===== config.mk =====
export PLATFORM = ihp-sg13g2
export DESIGN_NAME = county_demand_detector_flat
export DESIGN_NICKNAME = d
export VERILOG_FILES = /design/src/rtl/county_demand_if.sv /design/src/rtl/county_demand_detector.sv /design/src/flat_wrapper.sv
export SDC_FILE = /design/constraint.sdc
export NUM_CORES = 1
export LEC_CHECK = 0
export CAP_MARGIN = 0
export CORE_MARGIN = 25
export CORE_UTILIZATION = 52
export DETAILED_ROUTE_END_ITERATION = 12
export DONT_BUFFER_PORTS = 1
export GPL_ROUTABILITY_DRIVEN = 0
export PLACE_DENSITY = 0.69
export RECOVER_POWER = 50
export SLEW_MARGIN = 25
export SYNTH_ARGS = -nofsm -noshare
export SYNTH_HDL_FRONTEND = slang
export SYNTH_SLANG_ARGS = --single-unit

===== constraint.sdc =====
create_clock -name clk -period 2.1 [get_ports clk]
set_clock_uncertainty 0.15 [all_clocks]
set_input_delay 0.105 -clock clk [delete_from_list [all_inputs] [get_ports clk]]
set_output_delay 0.105 -clock clk [all_outputs]
set_load 0.005 [all_outputs]

===== src/rtl/county_demand_if.sv =====
// Bundles the sensor input, the lamp-code feedback and the demand outputs of
// county_demand_detector.
interface county_demand_if #(
  parameter int unsigned CNT_W = 4
) ();
  logic             sensor_raw;
  logic [7:0]       main_road;
  logic [7:0]       county_road;
  logic             x;
  logic             present;
  logic [CNT_W-1:0] car_count;

  modport master (
    output sensor_raw, main_road, county_road,
    input  x, present, car_count
  );

  modport slave (
    input  sensor_raw, main_road, county_road,
    output x, present, car_count
  );
endinterface


===== src/rtl/county_demand_detector.sv =====
// Turns the raw county-road loop sensor into the registered demand x for traffic_signal:
// it synchronises, debounces, queues vehicles, holds a minimum main green and caps service.
module county_demand_detector #(
  parameter int unsigned DEB_CYCLES     = 4,
  parameter int unsigned CNT_W          = 4,
  parameter int unsigned MIN_MAIN_GREEN = 16,
  parameter int unsigned HEADWAY        = 8,
  parameter int unsigned MAX_SERVE      = 64
) (
  input  logic           clk,
  input  logic           reset,
  county_demand_if.slave bus
);
  localparam logic [7:0]       LampGreen = 8'h47;
  localparam logic [CNT_W-1:0] CntMax    = {CNT_W{1'b1}};
  localparam logic [CNT_W-1:0] CntOne    = {{(CNT_W-1){1'b0}}, 1'b1};
  localparam logic [15:0]      DebLast   = 16'(DEB_CYCLES - 1);
  localparam logic [15:0]      HoldInit  = 16'(MIN_MAIN_GREEN);
  localparam logic [15:0]      ServeInit = 16'(MAX_SERVE);
  localparam logic [15:0]      HeadLast  = 16'(HEADWAY - 1);

  typedef enum logic [1:0] {StMainHold, StWait, StServe} state_e;

  state_e           state_q;
  logic             sync1_q, sync2_q;
  logic             present_q, present_d;
  logic [15:0]      deb_cnt_q, deb_cnt_d;
  logic [CNT_W-1:0] car_count_q, car_count_d;
  logic [15:0]      hold_q, serve_q, head_q;
  logic [7:0]       main_prev_q;
  logic             x_q;
  logic             main_green_rise, arrival, discharge, inc, dec;

  // Any cycle where the synced level matches present restarts the debounce window.
  always_comb begin
    present_d = present_q;
    deb_cnt_d = '0;
    if (sync2_q != present_q) begin
      if (deb_cnt_q == DebLast) begin
        present_d = sync2_q;
      end else begin
        deb_cnt_d = deb_cnt_q + 16'd1;
      end
    end
  end

  assign arrival         = present_d & ~present_q;
  assign main_green_rise = (bus.main_road == LampGreen) && (main_prev_q != LampGreen);
  assign discharge       = (state_q == StServe) && !main_green_rise && (head_q == HeadLast);
  assign inc             = arrival && (car_count_q != CntMax);
  assign dec             = discharge && (car_count_q != '0);

  always_comb begin
    car_count_d = car_count_q;
    if (inc && !dec) begin
      car_count_d = car_count_q + CntOne;
    end else if (dec && !inc) begin
      car_count_d = car_count_q - CntOne;
    end
  end

  always_ff @(posedge clk) begin
    if (reset) begin
      sync1_q     <= 1'b0;
      sync2_q     <= 1'b0;
      present_q   <= 1'b0;
      deb_cnt_q   <= '0;
      car_count_q <= '0;
      x_q         <= 1'b0;
      state_q     <= StMainHold;
      hold_q      <= HoldInit;
      serve_q     <= '0;
      head_q      <= '0;
      main_prev_q <= LampGreen;
    end else begin
      sync1_q     <= bus.sensor_raw;
      sync2_q     <= sync1_q;
      present_q   <= present_d;
      deb_cnt_q   <= deb_cnt_d;
      car_count_q <= car_count_d;
      main_prev_q <= bus.main_road;

      unique case (state_q)
        StWait:  x_q <= (car_count_q != '0);
        StServe: x_q <= (car_count_q != '0) && (serve_q != '0);
        default: x_q <= 1'b0;
      endcase

      if (main_green_rise) begin
        state_q <= StMainHold;
        hold_q  <= HoldInit;
      end else begin
        unique case (state_q)
          StMainHold: begin
            if (hold_q == 16'd1) begin
              state_q <= StWait;
            end else begin
              hold_q <= hold_q - 16'd1;
            end
          end
          StWait: begin
            if (bus.county_road == LampGreen) begin
              state_q <= StServe;
              serve_q <= ServeInit;
              head_q  <= '0;
            end
          end
          StServe: begin
            if (serve_q != '0) begin
              serve_q <= serve_q - 16'd1;
            end
            head_q <= (head_q == HeadLast) ? '0 : head_q + 16'd1;
          end
          default: state_q <= StMainHold;
        endcase
      end
    end
  end

  assign bus.x         = x_q;
  assign bus.present   = present_q;
  assign bus.car_count = car_count_q;
endmodule


===== src/flat_wrapper.sv =====
// flat-port wrapper written by rule: the top's interface ports become plain ports
module county_demand_detector_flat 
#(
  parameter int unsigned DEB_CYCLES     = 4,
  parameter int unsigned CNT_W          = 4,
  parameter int unsigned MIN_MAIN_GREEN = 16,
  parameter int unsigned HEADWAY        = 8,
  parameter int unsigned MAX_SERVE      = 64
)
  (clk, reset, bus_sensor_raw, bus_main_road, bus_county_road, bus_x, bus_present, bus_car_count);
  county_demand_if #(.CNT_W(CNT_W)) bus_i ();
  input  logic clk;
  input  logic reset;
  input wire logic [$bits(bus_i.sensor_raw)-1:0] bus_sensor_raw;
  input wire logic [$bits(bus_i.main_road)-1:0] bus_main_road;
  input wire logic [$bits(bus_i.county_road)-1:0] bus_county_road;
  output wire logic [$bits(bus_i.x)-1:0] bus_x;
  output wire logic [$bits(bus_i.present)-1:0] bus_present;
  output wire logic [$bits(bus_i.car_count)-1:0] bus_car_count;
  assign bus_i.sensor_raw = bus_sensor_raw;
  assign bus_i.main_road = bus_main_road;
  assign bus_i.county_road = bus_county_road;
  assign bus_x = bus_i.x;
  assign bus_present = bus_i.present;
  assign bus_car_count = bus_i.car_count;
  county_demand_detector #(.DEB_CYCLES(DEB_CYCLES), .CNT_W(CNT_W), .MIN_MAIN_GREEN(MIN_MAIN_GREEN), .HEADWAY(HEADWAY), .MAX_SERVE(MAX_SERVE)) u_core (.clk(clk), .reset(reset), .bus(bus_i));
endmodule

===== ihp-sg13g2_excerpts/config.mk =====
# Excerpt of ihp-sg13g2/config.mk
# The design's config.mk overrides what is set with ?=.
export DONT_USE_CELLS += \
sg13g2_lgcp_1 \
sg13g2_sighold \
sg13g2_slgcp_1 \
sg13g2_dfrbp_2
export IO_PLACER_V ?= Metal2
export IO_PLACER_H ?= Metal3
export CORE_MARGIN ?= 17.5
export PLACE_DENSITY ?= 0.65
export MIN_ROUTING_LAYER    ?= Metal2
export MAX_ROUTING_LAYER    ?= Metal5

===== ihp-sg13g2_excerpts/tech.lef =====
# Excerpt of ihp-sg13g2/lef/sg13g2_tech.lef
LAYER Metal1
  TYPE ROUTING ;
  DIRECTION HORIZONTAL ;
  PITCH 0.42 ;
  WIDTH 0.16 ;
END Metal1
LAYER Metal2
  TYPE ROUTING ;
  DIRECTION VERTICAL ;
  PITCH 0.48 ;
  WIDTH 0.20 ;
END Metal2
LAYER Metal3
  TYPE ROUTING ;
  DIRECTION HORIZONTAL ;
  PITCH 0.42 ;
  WIDTH 0.20 ;
END Metal3
LAYER Metal4
  TYPE ROUTING ;
  DIRECTION VERTICAL ;
  PITCH 0.48 ;
  WIDTH 0.20 ;
END Metal4
LAYER Metal5
  TYPE ROUTING ;
  DIRECTION HORIZONTAL ;
  PITCH 0.42 ;
  WIDTH 0.20 ;
END Metal5
# Excerpt of ihp-sg13g2/lef/sg13g2_stdcell.lef
SITE CoreSite
  CLASS CORE ;
  SIZE 0.48 BY 3.78 ;
END CoreSite

===== ihp-sg13g2_excerpts/setRC.tcl =====
# Excerpt of ihp-sg13g2/setRC.tcl
# Resistance in kohm and capacitance in pF, per um of wire. Final timing uses extracted values instead.
set_layer_rc -layer Metal2 -resistance 2.53519E-03 -capacitance 1.69121E-04
set_layer_rc -layer Metal3 -resistance 1.54329E-03 -capacitance 1.82832E-04
set_layer_rc -layer Metal4 -resistance 6.31424E-04 -capacitance 1.66454E-04
set_layer_rc -layer Metal5 -resistance 6.84051E-04 -capacitance 8.57431E-05
set_wire_rc -signal -resistance 2.07259E-03 -capacitance 1.73072E-04
set_wire_rc -clock -resistance 2.48603E-03 -capacitance 1.44812E-04

===== ihp-sg13g2_excerpts/cells.lib =====
/* Excerpt of the cell library that the flow read, with its values unchanged. It holds, for a
   selection of cell families, the type with the most instances after synthesis. It also covers part
   of the worst setup path after synthesis. Delay tables are given for some arcs of that path. Other
   cells, attributes and tables are omitted. */
/* ihp-sg13g2/lib/sg13g2_stdcell_typ_1p20V_25C.lib */
library (sg13g2_stdcell_typ_1p20V_25C) {
  delay_model : table_lookup;
  capacitive_load_unit (1,pf);
  leakage_power_unit : "1pW";
  time_unit : "1ns";
  voltage_unit : "1V";
  nom_temperature : 25;
  nom_voltage : 1.2;
  operating_conditions (sg13g2_stdcell_typ_1p20V_25C) {
    process : 1;
    temperature : 25;
    voltage : 1.2;
  }
  lu_table_template (TIMING_DELAY_7x7ds1) {
    variable_1 : input_net_transition;
    variable_2 : total_output_net_capacitance;
  }
  cell (sg13g2_buf_1) {
    area : 7.2576;
    pin (X) {
      direction : "output";
      function : "A";
      max_capacitance : 0.3;
      timing () {
        related_pin : "A";
        timing_sense : positive_unate;
        timing_type : combinational;
        cell_fall (TIMING_DELAY_7x7ds1) {
          index_1 ("0.0186, 0.0966, 0.174, 0.3294, 0.6408, 1.263, 2.5074");
          index_2 ("0.001, 0.0234, 0.039, 0.0648, 0.108, 0.18, 0.3");
          values ( \
            "0.0526983, 0.107891, 0.142774, 0.200168, 0.296146, 0.455843, 0.722237", \
            "0.0854813, 0.142136, 0.177085, 0.234525, 0.330515, 0.491617, 0.756459", \
            "0.105421, 0.163464, 0.198522, 0.256115, 0.352066, 0.511884, 0.778005", \
            "0.132725, 0.194589, 0.229552, 0.287209, 0.383192, 0.54323, 0.809102", \
            "0.16867, 0.237272, 0.27227, 0.32979, 0.425438, 0.585066, 0.851331", \
            "0.212305, 0.292907, 0.329177, 0.387075, 0.482603, 0.641712, 0.908017", \
            "0.262584, 0.362418, 0.402889, 0.463657, 0.559591, 0.719389, 0.985341" \
          );
        }
      }
    }
    pin (A) {
      direction : "input";
      capacitance : 0.00226339;
    }
  }
  cell (sg13g2_dfrbpq_1) {
    area : 48.9888;
    cell_leakage_power : 510.516;
    pin (Q) {
      direction : "output";
      function : "IQ";
      max_capacitance : 0.3;
      timing () {
        related_pin : "CLK";
        timing_sense : non_unate;
        timing_type : rising_edge;
        cell_fall (TIMING_DELAY_7x7ds1) {
          index_1 ("0.0186, 0.0966, 0.174, 0.3294, 0.6408, 1.263, 2.5074");
          index_2 ("0.001, 0.0234, 0.039, 0.0648, 0.108, 0.18, 0.3");
          values ( \
            "0.154285, 0.209118, 0.243731, 0.300859, 0.396453, 0.555453, 0.820278", \
            "0.191894, 0.246853, 0.281603, 0.338701, 0.434144, 0.593605, 0.857955", \
            "0.217177, 0.272107, 0.306819, 0.363899, 0.459339, 0.618299, 0.883161", \
            "0.253708, 0.308658, 0.343414, 0.400468, 0.495945, 0.654813, 0.919667", \
            "0.304544, 0.359502, 0.394272, 0.451322, 0.546755, 0.705678, 0.97054", \
            "0.373717, 0.428682, 0.463415, 0.520528, 0.615938, 0.774976, 1.03977", \
            "0.460282, 0.51517, 0.549932, 0.607023, 0.702482, 0.861511, 1.12629" \
          );
        }
      }
    }
    pin (CLK) {
      direction : "input";
      capacitance : 0.00276968;
    }
    pin (D) {
      direction : "input";
      capacitance : 0.00141962;
    }
    pin (RESET_B) {
      direction : "input";
      capacitance : 0.00508666;
    }
    ff (IQ,IQN) {
      clear : "RESET_B'";
      clocked_on : "CLK";
      next_state : "D";
    }
  }
  cell (sg13g2_nand2_1) {
    area : 7.2576;
    cell_leakage_power : 81.2456;
    pin (Y) {
      direction : "output";
      function : "!(A*B)";
      max_capacitance : 0.3;
    }
    pin (A) {
      direction : "input";
      capacitance : 0.00288593;
    }
    pin (B) {
      direction : "input";
      capacitance : 0.00297812;
    }
  }
  cell (sg13g2_nor2_1) {
    area : 7.2576;
    cell_leakage_power : 82.9235;
    pin (Y) {
      direction : "output";
      function : "!(A+B)";
      max_capacitance : 0.3;
    }
    pin (A) {
      direction : "input";
      capacitance : 0.00304068;
    }
    pin (B) {
      direction : "input";
      capacitance : 0.00291906;
    }
  }
  cell (sg13g2_or4_1) {
    area : 14.5152;
    pin (X) {
      direction : "output";
      function : "(A+B+C+D)";
      max_capacitance : 0.3;
      timing () {
        related_pin : "D";
        timing_sense : positive_unate;
        timing_type : combinational;
        cell_fall (TIMING_DELAY_7x7ds1) {
          index_1 ("0.0186, 0.0966, 0.174, 0.3294, 0.6408, 1.263, 2.5074");
          index_2 ("0.001, 0.0234, 0.039, 0.0648, 0.108, 0.18, 0.3");
          values ( \
            "0.140717, 0.227439, 0.269335, 0.331066, 0.429531, 0.590212, 0.856676", \
            "0.166576, 0.253652, 0.295168, 0.357419, 0.455544, 0.61642, 0.883114", \
            "0.190548, 0.278023, 0.319844, 0.382225, 0.48088, 0.641735, 0.908405", \
            "0.228767, 0.317814, 0.359922, 0.422907, 0.522306, 0.683671, 0.950641", \
            "0.28448, 0.377771, 0.420189, 0.482628, 0.582711, 0.744735, 1.0125", \
            "0.356484, 0.462667, 0.506908, 0.571073, 0.669032, 0.830473, 1.09893", \
            "0.458188, 0.582065, 0.629707, 0.696459, 0.79715, 0.960207, 1.22607" \
          );
        }
      }
    }
    pin (A) {
      direction : "input";
      capacitance : 0.00258785;
    }
    pin (B) {
      direction : "input";
      capacitance : 0.00249715;
    }
    pin (C) {
      direction : "input";
      capacitance : 0.00246439;
    }
    pin (D) {
      direction : "input";
      capacitance : 0.00238229;
    }
  }
}

[Word level (Yosys, flattened, before mapping)]
Index checks and enable logic that the tools add are counted.
Storage, ports and cells
  flip-flop bits (word level): 82
  input port bits: 19
  output and inout port bits: 6
  logic and storage cells: 72
Cells by class
  add/sub/neg operators: 6
  equality and inequality tests: 13
  mux-type cells: 14
  bitwise logic cells: 6
  reduce and logical (&&, ||, !) cells: 22
Operator list (number)
  2-to-1 mux 16 bit: 4
  one-hot mux 16 bit (2 select lines): 2
  adder 16 x 1 -> 16 bit, second input constant: 2
  subtractor 16 x 1 -> 16 bit, second input constant: 2
  equality test 16 x 1 -> 1 bit, second input constant: 1
  equality test 16 x 2 -> 1 bit, second input constant: 1
  equality test 16 x 3 -> 1 bit, second input constant: 1
  equality test 8 x 7 -> 1 bit, second input constant: 2
  nonzero test 16 bit: 1
  logical AND 1 bit: 8
  2-to-1 mux 4 bit: 2
  inequality test 8 x 7 -> 1 bit, second input constant: 1
  one-hot mux 2 bit (3 select lines): 1
  AND reduction 3 bit: 2
  inverter 1 bit: 5
  adder 4 x 1 -> 4 bit, second input constant: 1
  2-to-1 mux 2 bit: 2
  inequality test 2 x 1 -> 1 bit, second input constant: 2
  inequality test 4 bit, second input constant: 1
  AND reduction 4 bit: 1
  nonzero test 2 bit: 2
  nonzero test 4 bit: 1
  subtractor 4 x 1 -> 4 bit, second input constant: 1
  logical NOT 1 bit: 3
  other kinds (11): 12

[Logic depth before layout (Yosys ltp)]
  word-level depth: 9
  depth in mapped cells: 9
  depth with buffers taken out: 6

[Least setup slack after synthesis]
Ideal clock, no wire load.
  kind: register to register
  start point: register u_core.serve_q[2]
  end point: register u_core.serve_q[14]
  setup time: 0.119 ns
  data arrival time: 1.171 ns
  required time: 1.831 ns
  setup slack: 0.661 ns
  stages on the path, launching flop included: 8
  buffers on the path: 2
  clock period less this slack: 1.439 ns
  path through: dfrbpq_1 > or4_1 > buf_4 > or4_1 > buf_1 > or4_1 > a21o_1 > a21o_1
Between the ends
  word-level cells in the longest chain between the ends: 3
  elaborated cells between the ends (all ways): 6
  those cells by class: add/sub: 1; eq/ne: 1; mux: 2; reduce/logical: 2
RTL lines
  start, declared: RTL line county_demand_detector.sv:29  | logic [15:0] hold_q, serve_q, head_q;
  start signal, assigned: RTL line county_demand_detector.sv:104  | serve_q <= ServeInit;
  start signal, assigned: RTL line county_demand_detector.sv:110  | serve_q <= serve_q - 16'd1;
  subtractor 16 x 1 -> 16 bit or nonzero test 16 bit (tied branches): RTL line county_demand_detector.sv:110, county_demand_detector.sv:109
  2-to-1 mux 16 bit or inequality test 2 bit (tied branches)
  one-hot mux 16 bit (2 select lines) or AND reduction 4 bit (tied branches)
Parallel ways exist; a longest one is shown, timed or not. The select of a mux whose other input is x is not followed.
A chain may end at the register's enable or synchronous reset.

[Worst setup path in the final report]
  start point: input bus_main_road[2]
  end point: register u_core.serve_q[9]
Between the ends
  word-level cells in the longest chain between the ends: 4
RTL lines
  start, declared: RTL line flat_wrapper.sv:15  | input wire logic [$bits(bus_i.main_road)-1:0] bus_main_road;
  equality test 8 x 7 -> 1 bit: RTL line county_demand_detector.sv:48  | assign main_green_rise = (bus.main_road == LampGreen) && (main_prev_q != LampGreen);
  logical AND 1 bit: RTL line county_demand_detector.sv:48
  inverter 1 bit (no source line)
  AND reduction 4 bit (no source line)
No other way between the ends.

[The excerpt's cells in the synthesized netlist]
Instances and area
  dfrbpq_1: number 82, area 4017.1 um^2
  nor2_1: number 57, area 413.7 um^2
  nand2_1: number 32, area 232.2 um^2
  buf_1: number 10, area 72.6 um^2
  or4_1: number 8, area 116.1 um^2
  types not in the excerpt (28): number 251, area 2855.8 um^2
  total: number 440, area 7707.5 um^2

[Slew, load and delay along the worst setup path after synthesis]
Ideal clock, no wire load.
Start of the path
  kind: register to register
  clock arrival at the launching flip-flop: 0.0000 ns
Arcs
  dfrbpq_1: timing arc CLK to Q, edge in and out rise to fall, input transition 0.0000 ns, fanout 5, output load 0.0143 pF, arc delay 0.1778 ns
  or4_1: timing arc A to X, edge in and out fall to fall, input transition 0.0526 ns, fanout 1, output load 0.0036 pF, arc delay 0.2076 ns
  buf_4: timing arc A to X, edge in and out fall to fall, input transition 0.0439 ns, fanout 5, output load 0.0133 pF, arc delay 0.0831 ns
  or4_1: timing arc B to X, edge in and out fall to fall, input transition 0.0262 ns, fanout 1, output load 0.0022 pF, arc delay 0.1887 ns
  buf_1: timing arc A to X, edge in and out fall to fall, input transition 0.0397 ns, fanout 6, output load 0.0169 pF, arc delay 0.1011 ns
  or4_1: timing arc D to X, edge in and out fall to fall, input transition 0.0612 ns, fanout 3, output load 0.0086 pF, arc delay 0.1844 ns
  a21o_1: timing arc A2 to X, edge in and out fall to fall, input transition 0.0600 ns, fanout 1, output load 0.0028 pF, arc delay 0.1223 ns
  a21o_1: timing arc A2 to X, edge in and out fall to fall, input transition 0.0277 ns, fanout 1, output load 0.0014 pF, arc delay 0.1054 ns
At the end point
  data arrival time: 1.1705 ns
  required time: 1.8311 ns
  setup slack: 0.6606 ns

==> run summary <==
status = complete, but fails checks
failing checks = fanout limit
# Max-Cap Violations = 0
Max FO, Critical Path = 7
DIE AREA = 29,500 um^2
n_taps = 0
pre-CTS setup slack = 0.3854 ns
I/O Buffers = 0
FF-to-FF setup slack = 0.36 ns
Max Transition Viols Final = 0
Synth Area per Inst = 17.52 um^2
Hold Fails Final Rpt = 0
most frequent cell after synthesis = dfrbpq_1
Slew @ Worst Pin = 0.3873 ns
setup violators final = 0
top_reg_cell synth = dfrbpq_1
crit path launch type = input pin
total grt overflow = 0
clock group share of total power = 28.9%
TritonCTS Buffers = 17
vias in the first global route = 3,206
Ys Warns = 1
Syn-to-layout area delta = 14.19%
clk buf depth = 2
setup TNS = 0 ns
register area share after synthesis = 52.12%
Commonest cells post-synth = 82 x dfrbpq_1, 57 x nor2_1, 32 x nand2_1
cell depth of the worst flop-to-flop path = 7
flops & latches, synth = 82
Hold Crit Endpoint = u_core.bus.car_count[3]
first-pass GRT wire length = 18,990 um
Fillers = 717
clock root cell = buf_4
largest net degree at the start of global routing = 26
DIE HEIGHT = 171.7 um
Post-CTS Setup Inserts = 0
RSZ-0062 raised after global routing = no
switching fraction of total power = 17.09%
Reg-to-Reg End = u_core.head_q[14]
GRT Total Usage = 5.570%
Hold WC Path Type = in2reg
Placed Area = 8047 um^2
IO Count = 25
post-route cell area = 8802 um^2
Core Region = 14,170 um^2
fin worst setup slack = 0.1878 ns
synth unique cells = 33
Slowest-stage cell, CP = dlygate4sd3_1
Starting DRT DRC Count = 187
top cells by area, synth = dfrbpq_1 52%, xor2_1 5.5%, nor2_1 5.4%
ratio of cells with drive above 1 in the final layout = 4.152%
DPL Wire Length = 8155 um
Pleak = 380.0 nW
CP endpoint kind = flop
WP data required = 2.16 ns
top-area cell type share of the netlist area = 52.12%
VDD IR-drop max = 3643 uV
CTS Hold Bufs = 16
Pint = 2.936 mW
detailed-route DRC error count = 0
Comb pwr share = 6.7%
post-route ant nets = 0
Row Count = 31
relative slew slack = 84.55%
CTS H-tree lvls = 4
Cell Chain, Critical Path = dlygate4sd3_1 > nand2_1 > dlygate4sd3_1 > nor4_2 > nand2_1 > a21oi_2 > buf_1 > a21oi_1 > a21oi_1
share of power burned in registers = 64.4%
DIE WIDTH = 171.7 um
worst path arrival time = 1.97 ns
fin nets = 561
pwr dens = 402.4 nW/um^2
critical path type = in2reg
synthesized instance count = 440
Vias = 3,195
Ant. Diodes = 0
total wire length = 11,480 um
CTS clk-pin slew, worst paths = 0.04 ns
Final Util = 62.10%
Psw = 0.6053 mW
fmax = 523.0 MHz
Sink Count = 82
DR vias/cell = 5.767
reg-to-reg startpoint = u_core.main_prev_q[7]
CTS tree = built
antenna violations before repair = 0
hold path cells = 6
post-synth top area cell = dfrbpq_1
post-CTS sizing = 0
drt wl/cell = 20.72 um
mapped cell area = 7708 um^2
Initial Utilization = 54.38%
slowest stage delay, CP = 0.39 ns
Final Critical Period = 1.912 ns
max-fanout violation count = 1
Final period util = 91.06%
hold_sp = bus_main_road[6]
Skew-Pair Late Insertion Delay = 0.33 ns
Detailed Routing Iterations Pass 1 = 4
per-stage QoR:
stage	hold WS [ns]	total power [mW]	cells
finish	0.01626	3.541	554
detailed placement	0.02175	2.515	503
floorplan	0.04513	2.483	521
global placement	0.01969	2.509	503
global route	0.02205	3.675	554
CTS	0.005845	3.568	550
worst max path at each step:
stage,startpoint,end,slack (ns),cells past startpoint
2_1_floorplan,u_core.serve_q[2],u_core.serve_q[14],0.66,7
3_5_place_dp,u_core.main_prev_q[7],u_core.head_q[9],0.39,7
6_report,bus_main_road[2],u_core.serve_q[9],0.19,9
3_3_place_gp,u_core.main_prev_q[7],u_core.head_q[14],0.43,7
4_1_cts,bus_main_road[2],u_core.serve_q[9],0.23,9
5_1_grt,bus_main_road[2],u_core.serve_q[9],0.05,9
layout make-up:
class                           instances  area, um^2  area share, %
Timing Repair Buffer                   30       362.9          4.123
Clock inverter                         14       76.20         0.8658
Clock buffer                           17       391.9          4.453
Sequential cell                        82        4017          45.64
Inverter                                9       48.99         0.5566
Tie cell                               82       595.1          6.761
Multi-Input combinational cell        320        3309          37.60
power groups by stage:
| stage | clock, mW | combinational (mW) | sequential (mW) |
|---|---|---|---|
| finish | 1.02 | 0.239 | 2.28 |
| global route | 1.12 | 0.272 | 2.29 |
| CTS | 1.05 | 0.236 | 2.28 |
| detailed placement | 0 | 0.213 | 2.30 |
| global placement | 0 | 0.209 | 2.30 |
| floorplan | 0 | 0.195 | 2.29 |
state kept, by name, summed over array words and instances (netlist names), 2 cells and up:
signal                flops
u_core.state_q            2
u_core.head_q            16
u_core.deb_cnt_q         16
u_core.serve_q           16
u_core.hold_q            16
u_core.main_prev_q        8
u_core.bus.car_count      4
kinds of logic (layout without fill, tap and decap cells):
kind of cell	after synthesis	in the layout	synth area share [%]
AOI/OAI and AO/OA	62	62	8.262
muxes	4	4	0.9416
buffers and inverters	37	70	4.802
and+or+nand+nor	210	210	25.49
xor gates and xnor gates	44	44	8.286
other	1	82	0.09416
DFF	82	82	52.12
layer usage:
metal	vias to the layer above	global-route usage (%)	wire length (um)
Metal1	1717	-	-
Metal2	1425	14.16	6465
Metal3	53	8.709	4797
Metal4	0	0	214
Metal5	-	0	0
placed cells by master (no fill, tap or decap):
cell / count
nand4_1: 14
dlygate4sd3_1: 16
buf_4: 1
o21ai_1: 16
a221oi_1: 5
nand3_1: 12
buf_8: 16
inv_1: 23
a21oi_1: 28
nor3_1: 13
a21o_1: 11
and2_1: 11
xor2_1: 29
nand2_1: 33
nor4_1: 15
nand2b_1: 7
nor4_2: 5
or2_1: 9
xnor2_1: 15
mux2_1: 4
nor2b_1: 12
or4_1: 8
nand3b_1: 1
tiehi: 82
or3_1: 5
buf_1: 14
a21oi_2: 1
a22oi_1: 1
nor2_1: 57
and3_1: 3
dfrbpq_1: 82
and4_1: 5
critical path, delay by kind of cell:
kind / cells / cell delay (ns)
AOI/OAI and AO/OA: 3 / 0.34
buffers and inverters: 3 / 0.94
and+or+nand+nor: 3 / 0.59
No activity file was read; power rests on OpenSTA's default activity.
